File: src/rtl/seg7_debug_display.sv
// Shows a 32-bit debug word as hex digits on a multiplexed common-anode 7-segment display.
// The word is snapshotted once per scan frame, and each digit slot opens with a few anode-off cycles.
module seg7_debug_display #(
  parameter int REFRESH_DIV = 100000,
  parameter int BLANK_CYC   = 4,
  parameter int NUM_DIGITS  = 8
) (
  input  logic        clk,
  input  logic        rst,
  input  logic [31:0] dbg_data,
  input  logic        lz_en,
  input  logic [7:0]  dp_mask,
  output logic [7:0]  an,
  output logic [6:0]  seg,
  output logic        dp,
  output logic        frame_tick
);

  localparam int DIV_W = (REFRESH_DIV > 1) ? $clog2(REFRESH_DIV) : 1;
  localparam int IDX_W = (NUM_DIGITS > 1) ? $clog2(NUM_DIGITS) : 1;
  localparam logic [DIV_W-1:0] DIV_LAST  = DIV_W'(REFRESH_DIV - 1);
  localparam logic [DIV_W-1:0] BLANK_END = DIV_W'(BLANK_CYC);
  localparam logic [IDX_W-1:0] IDX_LAST  = IDX_W'(NUM_DIGITS - 1);

  logic [DIV_W-1:0] div_cnt;
  logic [IDX_W-1:0] idx;
  logic [31:0]      shadow;

  logic [3:0] nibble;
  logic       lz_hide;
  logic       blank;
  logic       frame_start;

  function automatic logic [6:0] hex7(input logic [3:0] v);
    case (v)
      4'h0: hex7 = 7'b1000000;
      4'h1: hex7 = 7'b1111001;
      4'h2: hex7 = 7'b0100100;
      4'h3: hex7 = 7'b0110000;
      4'h4: hex7 = 7'b0011001;
      4'h5: hex7 = 7'b0010010;
      4'h6: hex7 = 7'b0000010;
      4'h7: hex7 = 7'b1111000;
      4'h8: hex7 = 7'b0000000;
      4'h9: hex7 = 7'b0010000;
      4'hA: hex7 = 7'b0001000;
      4'hB: hex7 = 7'b0000011;
      4'hC: hex7 = 7'b1000110;
      4'hD: hex7 = 7'b0100001;
      4'hE: hex7 = 7'b0000110;
      default: hex7 = 7'b0001110;
    endcase
  endfunction

  // A digit is a leading zero when it and every more-significant nibble are zero.
  always_comb begin
    nibble      = 4'(shadow >> {idx, 2'b00});
    lz_hide     = lz_en && (idx != '0) && ((shadow >> {idx, 2'b00}) == 32'h0);
    blank       = (div_cnt < BLANK_END) || lz_hide;
    frame_start = (div_cnt == '0) && (idx == '0);
  end

  always_ff @(posedge clk) begin
    if (rst) begin
      div_cnt    <= '0;
      idx        <= '0;
      shadow     <= 32'h0;
      an         <= 8'hFF;
      seg        <= 7'h7F;
      dp         <= 1'b1;
      frame_tick <= 1'b0;
    end else begin
      if (div_cnt == DIV_LAST) begin
        div_cnt <= '0;
        idx     <= (idx == IDX_LAST) ? '0 : idx + IDX_W'(1);
      end else begin
        div_cnt <= div_cnt + DIV_W'(1);
      end

      if (frame_start) shadow <= dbg_data;
      frame_tick <= frame_start;

      // Outputs follow the pre-edge state, so the frame-start cycle still shows the old
      // shadow; it is always inside the blanking window, so the old value is never visible.
      an  <= blank ? 8'hFF : ~(8'b1 << idx);
      seg <= hex7(nibble);
      dp  <= blank ? 1'b1 : ~dp_mask[idx];
    end
  end

endmodule

File: config.mk
export PLATFORM = ihp-sg13g2
export DESIGN_NAME = seg7_debug_display
export DESIGN_NICKNAME = d
export VERILOG_FILES = /design/src/rtl/seg7_debug_display.sv
export SDC_FILE = /design/constraint.sdc
export NUM_CORES = 1
export LEC_CHECK = 0
export BUFFER_PORTS_ARGS = -buffer_cell sg13g2_buf_4
export CAP_MARGIN = 20
export CORE_UTILIZATION = 50
export DETAILED_ROUTE_END_ITERATION = 10
export GPL_TIMING_DRIVEN = 0
export PLACE_DENSITY_LB_ADDON = 0.15
export SETUP_SLACK_MARGIN = 0.05
export SYNTH_ARGS = -nofsm -noshare
export SYNTH_HDL_FRONTEND = slang
export SYNTH_SLANG_ARGS = --single-unit
File: constraint.sdc
create_clock -name clk -period 2.18 [get_ports clk]
set_clock_uncertainty 0.1 [all_clocks]
set_input_delay 0.109 -clock clk [delete_from_list [all_inputs] [get_ports clk]]
set_output_delay 0.109 -clock clk [all_outputs]
set_load 0.01 [all_outputs]
==> impl_metrics.json, run 1 <==
{
  "status": "complete, but fails checks",
  "violations": "fanout limit",
  "path_class": "reg2reg",
  "ctsLongestPathBuffers": 2,
  "overflow": 0,
  "num_rows": 30,
  "cts_buffers": 17,
  "cpPeakStageDelay_ns": 0.39,
  "wl_per_cell_microns": 22.81,
  "seq_area_frac_synth": 0.4809,
  "syn_inst": 395,
  "drtIter0Drc": 249,
  "area_growth_pct": 35.73,
  "yosysUniqueCellTypes": 33,
  "cp-startpoint": "idx[0]$_SDFFE_PP0P_",
  "period_needed_ns": 1.973,
  "num_antenna_cells": 0,
  "cts_resized": 0,
  "first_pass_iters": 4,
  "via_per_inst": 5.497,
  "pre_cts_ws_ns": 0.1574,
  "postLayoutSetupSlackWorst_ns": 0.2071,
  "hold_violations": 0,
  "hold_class": "in2reg",
  "reg2reg_to": "seg[3]$_SDFF_PP1_",
  "reg2reg_slack_ns": 0.21,
  "die-height_microns": 153.6,
  "rr_startpoint": "idx[0]$_SDFFE_PP0P_",
  "clockRootBuffer": "buf_4",
  "io_buffer_count": 58,
  "drt_wl_total_microns": 13780,
  "p_leak_nw": 316.8,
  "synth_top_area_cell": "dfrbpq_1",
  "critPathCaptureType": "flop",
  "syn_avg_cell_area_sq_um": 17.79,
  "path_common_cell": "buf_1",
  "die_w_microns": 153.6,
  "max_freq_ghz": 0.5069,
  "ff2ff_path_depth": 8,
  "tap-cell-count": 0,
  "grt_pass1_wl_microns": 21800,
  "setup_viol_count_final": 0,
  "power.density_cell_area_nw_per_um2": 331.2,
  "finalPower_w": 0.003160,
  "start_util": 0.5249,
  "max-slew-margin-rel": 0.8745,
  "path_clk_slew_ns": 0.03,
  "ys_ff_latch": 69,
  "cts.sinks": 69,
  "hpwl_microns": 10550,
  "critical-path-slowest-cell": "mux4_1",
  "netlist.area_leader.share": 0.4809,
  "crit_buf_inv": 4,
  "place_congestion": 0.4905,
  "coreArea_sq_um": 13390,
  "post-route-drc-count": 0,
  "grt_setup_unrepaired": "false",
  "postRouteAntennaNets": 0,
  "vias": 3320,
  "cap_violations": 0,
  "n_fill_cell": 587,
  "synth_warnings": 1,
  "worstSkewPairLatency_ns": 0.34,
  "maxSlewViolCount": 0,
  "crit_chain": "buf_4 -> buf_1 -> buf_2 -> buf_1 -> mux4_1 -> nor2b_1 -> a22oi_1 -> nand4_1",
  "drv_fanout": 1,
  "final_cell_mix": "dfrbpq_1 (69), tiehi (69), buf_4 (62), nand2_1 (52), nor2_1 (41)",
  "endpoint": "seg[3]$_SDFF_PP1_",
  "grt_start_max_net_pins": 17,
  "die_area_sq_um": 23580,
  "layout-drive-gt1-share": 0.2616,
  "crit_arrival_ns": 2.07,
  "syn_area_sq_um": 7029,
  "worstPathMaxFanout": 8,
  "grt_usage": 0.08117,
  "finalSetupTns_ns": 0,
  "layout.nets": 638,
  "ios": 60,
  "critPathLaunchType": "flop",
  "htreeDepth": 4,
  "crit_family": "buffers and inverters",
  "worstMarginPinSlew_ns": 0.3146,
  "irDropWorstVdd_v": 0.005723,
  "cts_tree": "done",
  "grt_pass1_vias": 3463,
  "synthTopCellsByArea": "dfrbpq_1 (48%), a21oi_2 (6.2%), nand2_1 (5.4%)",
  "fin_crit_sh": 0.9050,
  "antenna_found_initial": 0,
  "crit_cells": 8,
  "required_ns": 2.28
}
[worst register-to-register path, stage by stage (launching register included)]
cell,delay [ns]
dfrbpq_1,0.23
buf_4,0.13
buf_1,0.25
buf_2,0.17
buf_1,0.20
mux4_1,0.39
nor2b_1,0.14
a22oi_1,0.11
nand4_1,0.13
[cells in the mapped netlist, drive strengths merged]
library cell / n
nand2: 82
and2: 6
or2: 4
nand3b: 1
inv: 7
dfrbpq: 69
and3: 1
xnor2: 9
nor3: 8
nor2b: 5
mux2: 12
a22oi: 5
nand3: 17
nor2: 41
nand4: 10
mux4: 8
or4: 2
a21oi: 37
buf: 24
or3: 2
xor2: 12
o21ai: 7
and4: 3
tiehi: 1
nor4: 16
nand2b: 6
[kinds of logic after synthesis]
family | synth area share
AO/OA/AOI/OAI | 0.08774
flip-flops | 0.4809
AND/OR/NAND/NOR | 0.2700
other | 0.001033
XOR/XNOR | 0.04337
multiplexers | 0.07434
buffers and inverters | 0.04259
[worst min path at each step]
stage,start,endpoint,depth (start not counted)
after floorplan,dbg_data[0],shadow[0]$_SDFFE_PP0P_,2
after detailed placement,dbg_data[2],shadow[2]$_SDFFE_PP0P_,3
after global placement,dbg_data[4],shadow[4]$_SDFFE_PP0P_,3
after CTS,dp_mask[6],dp$_SDFF_PP1_,5
final,dp_mask[6],dp$_SDFF_PP1_,5
after global routing,dp_mask[4],dp$_SDFF_PP1_,5
[through the flow]
stage          utilization  hold WS, ns  cells  cell area [sq um]
3_5_place_dp        0.6355       0.1755    541               8510
2_1_floorplan            -       0.1082    463               7523
6_report            0.7125      0.09219    604               9540
5_1_grt             0.7125       0.1099    604               9540
3_3_place_gp        0.6247       0.1738    521               8364
4_1_cts             0.7107      0.08628    603               9517
[report_power, final]
part           internal (W)  switching [W]
sequential          0.00178      0.0000423
combinational      0.000218       0.000203
clock              0.000568       0.000352
total               0.00256       0.000597
[timing repair]
| action | 4_1_cts | 5_1_grt |
|---|---|---|
| hold endpoints to repair | 36 | 0 |
| hold buffers | 34 | 0 |
| setup buffers | 0 | 1 |
| setup endpoints to repair | 0 | 24 |
[layer usage]
layer | part of all wire | routed length [microns] | global-route usage
Metal4 | 0.044 | 601 | 0.004452
Metal2 | 0.55 | 7602 | 0.2133
Metal5 | 0 | 0 | 0
Metal3 | 0.40 | 5574 | 0.1188
[state kept, by name, summed over array words and instances (netlist names)]
register / count
an: 8
div_cnt: 17
dp: 1
frame_tick: 1
idx: 3
seg: 7
shadow: 32
[layout make-up]
type                    instances  area (sq um)  share of cell area
flip-flops and latches         69          3380              0.3543
multi-input cells             294          3342              0.3503
repair buffers                113          1566              0.1641
tie cells                      69         500.8             0.05249
clock buffers                  17         391.9             0.04108
plain buffers                  24         261.3             0.02739
clock inverters                11         59.88            0.006276
inverters                       7         38.10            0.003994
Power figures use the tool's default switching activity.
==> run 2, diff against run 1 <==
Settings changed: PLACE_DENSITY set to 0.75, PLACE_DENSITY_LB_ADDON 0.15 to not set.
==> impl_metrics.json, run 2 (synthesis gave the netlist of run 1 again) <==
{
  "layout-drive-gt1-share": 0.2632,
  "final_cell_count_no_fill": 604,
  "metal2_usage": 0.2224,
  "vias": 3348,
  "period_needed_ns": 1.915,
  "num_rows": 30,
  "hpwl_microns": 10520,
  "cap_violations": 0,
  "finalPower_w": 0.003166,
  "place_inst": 541,
  "die_w_microns": 153.6,
  "die-height_microns": 153.6,
  "worstMarginPinSlew_ns": 0.3070,
  "finalSetupTns_ns": 0,
  "die_area_sq_um": 23580,
  "grt_usage": 0.08289,
  "cts_tree": "done",
  "n_fill_cell": 620,
  "max-slew-margin-rel": 0.8776,
  "setup_viol_count_final": 0,
  "maxSlewViolCount": 0,
  "drv_fanout": 1,
  "clockRootBuffer": "buf_4",
  "path_clk_slew_ns": 0.03,
  "ios": 60,
  "tap-cell-count": 0,
  "fin_crit_sh": 0.8783,
  "grt_setup_unrepaired": "false",
  "grt_most_used_layer": "Metal2",
  "largest_reg_flops": 32,
  "overflow": 0,
  "start_util": 0.5249,
  "num_antenna_cells": 0,
  "hold_violations": 0,
  "grt_pass1_vias": 3491,
  "postRouteAntennaNets": 0,
  "hold_class": "in2reg",
  "path_class": "reg2reg",
  "max_freq_ghz": 0.5223,
  "critPathCaptureType": "flop",
  "io_buffer_count": 58,
  "worstSkewPairLatency_ns": 0.34,
  "drt_wl_total_microns": 13760,
  "area_growth_pct": 35.75,
  "grt_use_metal4": 0.0007743,
  "wl_metal4_microns": 354,
  "drtIter0Drc": 208,
  "required_ns": 2.27,
  "cts_buffers": 17,
  "routed-wl-metal3_microns": 5762,
  "crit_arrival_ns": 2.01,
  "power.density_cell_area_nw_per_um2": 331.8,
  "layout.nets": 638,
  "wl_per_cell_microns": 22.78,
  "reg_top3": "shadow: 32 flops, div_cnt: 17 flops, an: 8 flops",
  "wl_metal2_microns": 7643,
  "worstPathMaxFanout": 8,
  "globalRoutemetal3Util": 0.1208,
  "grt_start_max_net_pins": 17,
  "p_leak_nw": 310.2,
  "post-route-drc-count": 0,
  "violations": "fanout limit",
  "irDropWorstVdd_v": 0.004142,
  "antenna_found_initial": 0,
  "ctsLongestPathBuffers": 2,
  "cts.sinks": 69,
  "final_cell_mix": "dfrbpq_1 (69), tiehi (69), buf_4 (62), nand2_1 (52), nor2_1 (41)",
  "critPathLaunchType": "flop",
  "top_register": "shadow",
  "place_congestion": 0.5047,
  "status": "complete, but fails checks",
  "first_pass_iters": 4,
  "via_per_inst": 5.543,
  "coreArea_sq_um": 13390,
  "htreeDepth": 4,
  "grt_pass1_wl_microns": 22490
}
## run 2: cell types whose count changed in the layout (fill, tap and decap cells not counted)
cell and change:
buf_1 -1, buf_2 +1
## run 2: cell type report
class	count	area, sq um	area share
Buffer	24	261.3	0.02738
Timing Repair Buffer	113	1568	0.1643
Clock buffer	17	391.9	0.04107
Sequential cell	69	3380	0.3543
Clock inverter	11	59.88	0.006275
Tie cell	69	500.8	0.05248
Inverter	7	38.10	0.003993
Multi-Input combinational cell	294	3342	0.3503
## run 2: metal layers
metal,part of all wire,vias up
Metal5,0,-
Metal4,0.026,0
Metal3,0.42,63
Metal2,0.56,1526
Metal1,-,1759
## run 2: where the power goes
part / total, W / internal, W / switching, W
clock: 0.000927 / 0.000568 / 0.000359
sequential: 0.00182 / 0.00178 / 0.0000414
combinational: 0.000421 / 0.000218 / 0.000203
total: 0.00317 / 0.00256 / 0.000604
## run 2: final timing paths
check             slack, ns  depth (start not counted)                    start                       to
hold reg to reg        0.22                          2  shadow[13]$_SDFFE_PP0P_  shadow[13]$_SDFFE_PP0P_
setup / recovery       0.27                          9      idx[0]$_SDFFE_PP0P_            dp$_SDFF_PP1_
hold / removal         0.12                          5               dp_mask[6]            dp$_SDFF_PP1_
setup reg to reg       0.27                          9      idx[0]$_SDFFE_PP0P_            dp$_SDFF_PP1_
## run 2: per-stage QoR
step           area [sq um]  worst slack (ns)  utilization  hold WS [ns]
3_3_place_gp           8364            0.4951       0.6247        0.1737
3_5_place_dp           8510            0.1417       0.6355        0.1754
6_report               9542            0.2653       0.7126        0.1230
5_1_grt                9542            0.1149       0.7126        0.1590
4_1_cts                9517            0.1047       0.7107        0.1278
2_1_floorplan          7523            0.7874            -        0.1082
## run 2: timing repair
| action | 4_1_cts | 5_1_grt |
|---|---|---|
| setup endpoints to repair | 0 | 26 |
| hold endpoints to repair | 35 | 0 |
| hold buffers | 34 | 0 |
| setup buffers | 0 | 1 |
| gates resized for setup | 0 | 1 |
## run 2: worst max-delay path, stage by stage, from the launching register on
cell	delay, ns
dfrbpq_1	0.23
buf_4	0.13
buf_2	0.17
mux4_1	0.27
mux2_1	0.14
buf_2	0.10
buf_1	0.14
nor4_2	0.23
nand2b_1	0.14
o21ai_1	0.13
==> run 3, diff against run 2 <==
Settings changed: SKIP_LAST_GASP set to 1.
Clock period 2.18 ns to 1.85 ns, I/O delays scaled along.
==> impl_metrics.json, run 3 (synthesis gave the netlist of run 1 again) <==
{
  "place_congestion": 0.5047,
  "finalInstanceArea_sq_um": 9645,
  "max_freq_ghz": 0.5958,
  "path_clk_slew_ns": 0.03,
  "grt_pass1_wl_microns": 22720,
  "placed_area_sq_um": 8510,
  "hp-start": "dp_mask[6]",
  "postRouteAntennaNets": 0,
  "grt_setup_unrepaired": "true",
  "reg2reg_to": "an[7]$_SDFF_PP1_",
  "overflow": 0,
  "top_register": "shadow",
  "cts_tree": "done",
  "worstPathMaxFanout": 8,
  "violations": "fanout limit",
  "grt_usage": 0.08399,
  "postLayoutSetupSlackWorst_ns": 0.1715,
  "place_inst": 541,
  "drv_fanout": 1,
  "worstMarginPinSlew_ns": 0.3633,
  "die_area_sq_um": 23580,
  "reg2reg_slack_ns": 0.17,
  "crit_arrival_ns": 1.79,
  "hold_violations": 0,
  "critical-path-slowest-cell": "mux4_1",
  "drtIter0Drc": 219,
  "period_needed_ns": 1.679,
  "vias": 3385,
  "hold_class": "in2reg",
  "die-height_microns": 153.6,
  "io_buffer_count": 58,
  "via_per_inst": 5.540,
  "irDropWorstVdd_v": 0.005938,
  "clockRootBuffer": "buf_4",
  "p_leak_nw": 306.1,
  "final_cell_mix": "tiehi (69), dfrbpq_1 (68), buf_4 (65), nand2_1 (52), nor2_1 (41)",
  "crit_buf_inv": 6,
  "layout-drive-gt1-share": 0.2750,
  "required_ns": 1.96,
  "hpwl_microns": 10520,
  "critPathCaptureType": "flop",
  "ios": 60,
  "cts.sinks": 69,
  "largest_reg_flops": 32,
  "finalSetupTns_ns": 0,
  "power.density_cell_area_nw_per_um2": 387.8,
  "final_cell_count_no_fill": 611,
  "rr_startpoint": "idx[0]$_SDFFE_PP0P_",
  "critPathLaunchType": "flop",
  "layout_commonest_cell": "tiehi",
  "fin_crit_sh": 0.9073,
  "path_class": "reg2reg",
  "wl_per_cell_microns": 23.02,
  "min_path_cells": 5,
  "tap-cell-count": 0,
  "htreeDepth": 4,
  "maxSlewViolCount": 0,
  "crit_chain": "buf_4 -> buf_8 -> mux4_1 -> mux2_1 -> buf_2 -> buf_4 -> nor4_2 -> buf_1 -> buf_1 -> nor2_1 -> nand3_1",
  "area_growth_pct": 37.22,
  "max-slew-margin-rel": 0.8551,
  "first_pass_iters": 4,
  "hold_end": "dp$_SDFF_PP1_",
  "status": "complete, but fails checks",
  "num_antenna_cells": 0,
  "setup_viol_count_final": 0,
  "reg_top3": "shadow: 32 flops, div_cnt: 17 flops, an: 8 flops",
  "ff2ff_path_depth": 11,
  "ctsLongestPathBuffers": 2,
  "num_rows": 30,
  "cpPeakStageDelay_ns": 0.23,
  "crit_family": "buffers and inverters",
  "coreArea_sq_um": 13390,
  "drt_wl_total_microns": 14070,
  "grt_start_max_net_pins": 17,
  "antenna_found_initial": 0,
  "post-route-drc-count": 0,
  "die_w_microns": 153.6,
  "cts_buffers": 17,
  "grt_pass1_vias": 3519,
  "pre_cts_ws_ns": -0.1883,
  "layout.nets": 645,
  "start_util": 0.5249,
  "worstSkewPairLatency_ns": 0.33,
  "cap_violations": 0
}
==> run 3: cell count changes in the layout (fill, tap and decap cells not counted), sizes merged <==
cell / delta
buf: +7
==> run 3: area by class of cell <==
type	instances	area [sq um]
fill	617	3745
sequential	69	3382
multi-input combinational	294	3349
timing repair buffer	120	1657
tie	69	500.8
clock buffer	17	391.9
buffer	24	266.7
clock inverter	11	59.88
inverter	7	38.10
==> run 3: power breakdown <==
part	switching, W	internal, W
sequential	0.0000485	0.00209
clock	0.000427	0.000669
combinational	0.000241	0.000261
total	0.000716	0.00302
==> run 3: layer usage <==
metal   up-vias  GRT usage  wire [microns]
Metal5        -          0               2
Metal4        2  0.0007743             449
Metal3       87     0.1208            5710
Metal2     1521     0.2274            7906
Metal1     1775          -               -
==> run 3: what timing repair did <==
item                       4_1_cts  5_1_grt
setup endpoints to repair       40       21
hold buffers                    34        0
setup buffers                    7        1
hold endpoints to repair        36        0
gates resized for setup          3       11
pin swaps                        3        4
==> run 3: worst max-delay path by stage <==
stage | end | from | slack, ns | cells after the start
global placement | shadow[19]$_SDFFE_PP0P_ | div_cnt[12]$_SDFF_PP0_ | 0.17 | 6
detailed placement | shadow[15]$_SDFFE_PP0P_ | div_cnt[12]$_SDFF_PP0_ | -0.19 | 7
CTS | an[7]$_SDFF_PP1_ | idx[0]$_SDFFE_PP0P_ | 0.06 | 11
global route | div_cnt[15]$_SDFF_PP0_ | div_cnt[1]$_SDFF_PP0_ | 0.03 | 6
finish | an[7]$_SDFF_PP1_ | idx[0]$_SDFFE_PP0P_ | 0.17 | 11
floorplan | dp$_SDFF_PP1_ | idx[0]$_SDFFE_PP0P_ | 0.46 | 7
==> run 3: per-stage QoR <==
stage | power (W) | hold slack (ns) | util
final | 0.003741 | 0.1072 | 0.7203
after global routing | 0.003879 | 0.1424 | 0.7203
after CTS | 0.003747 | 0.1113 | 0.7165
after detailed placement | 0.002598 | 0.1589 | 0.6355
after global placement | 0.002569 | 0.1572 | 0.6247
after floorplan | 0.002430 | 0.09168 | -
==> run 3: tightest hold or removal path: stages <==
cell     delay [ns]
buf_4          0.06
mux4_1         0.15
inv_1          0.04
o21ai_1        0.09
o21ai_1        0.06
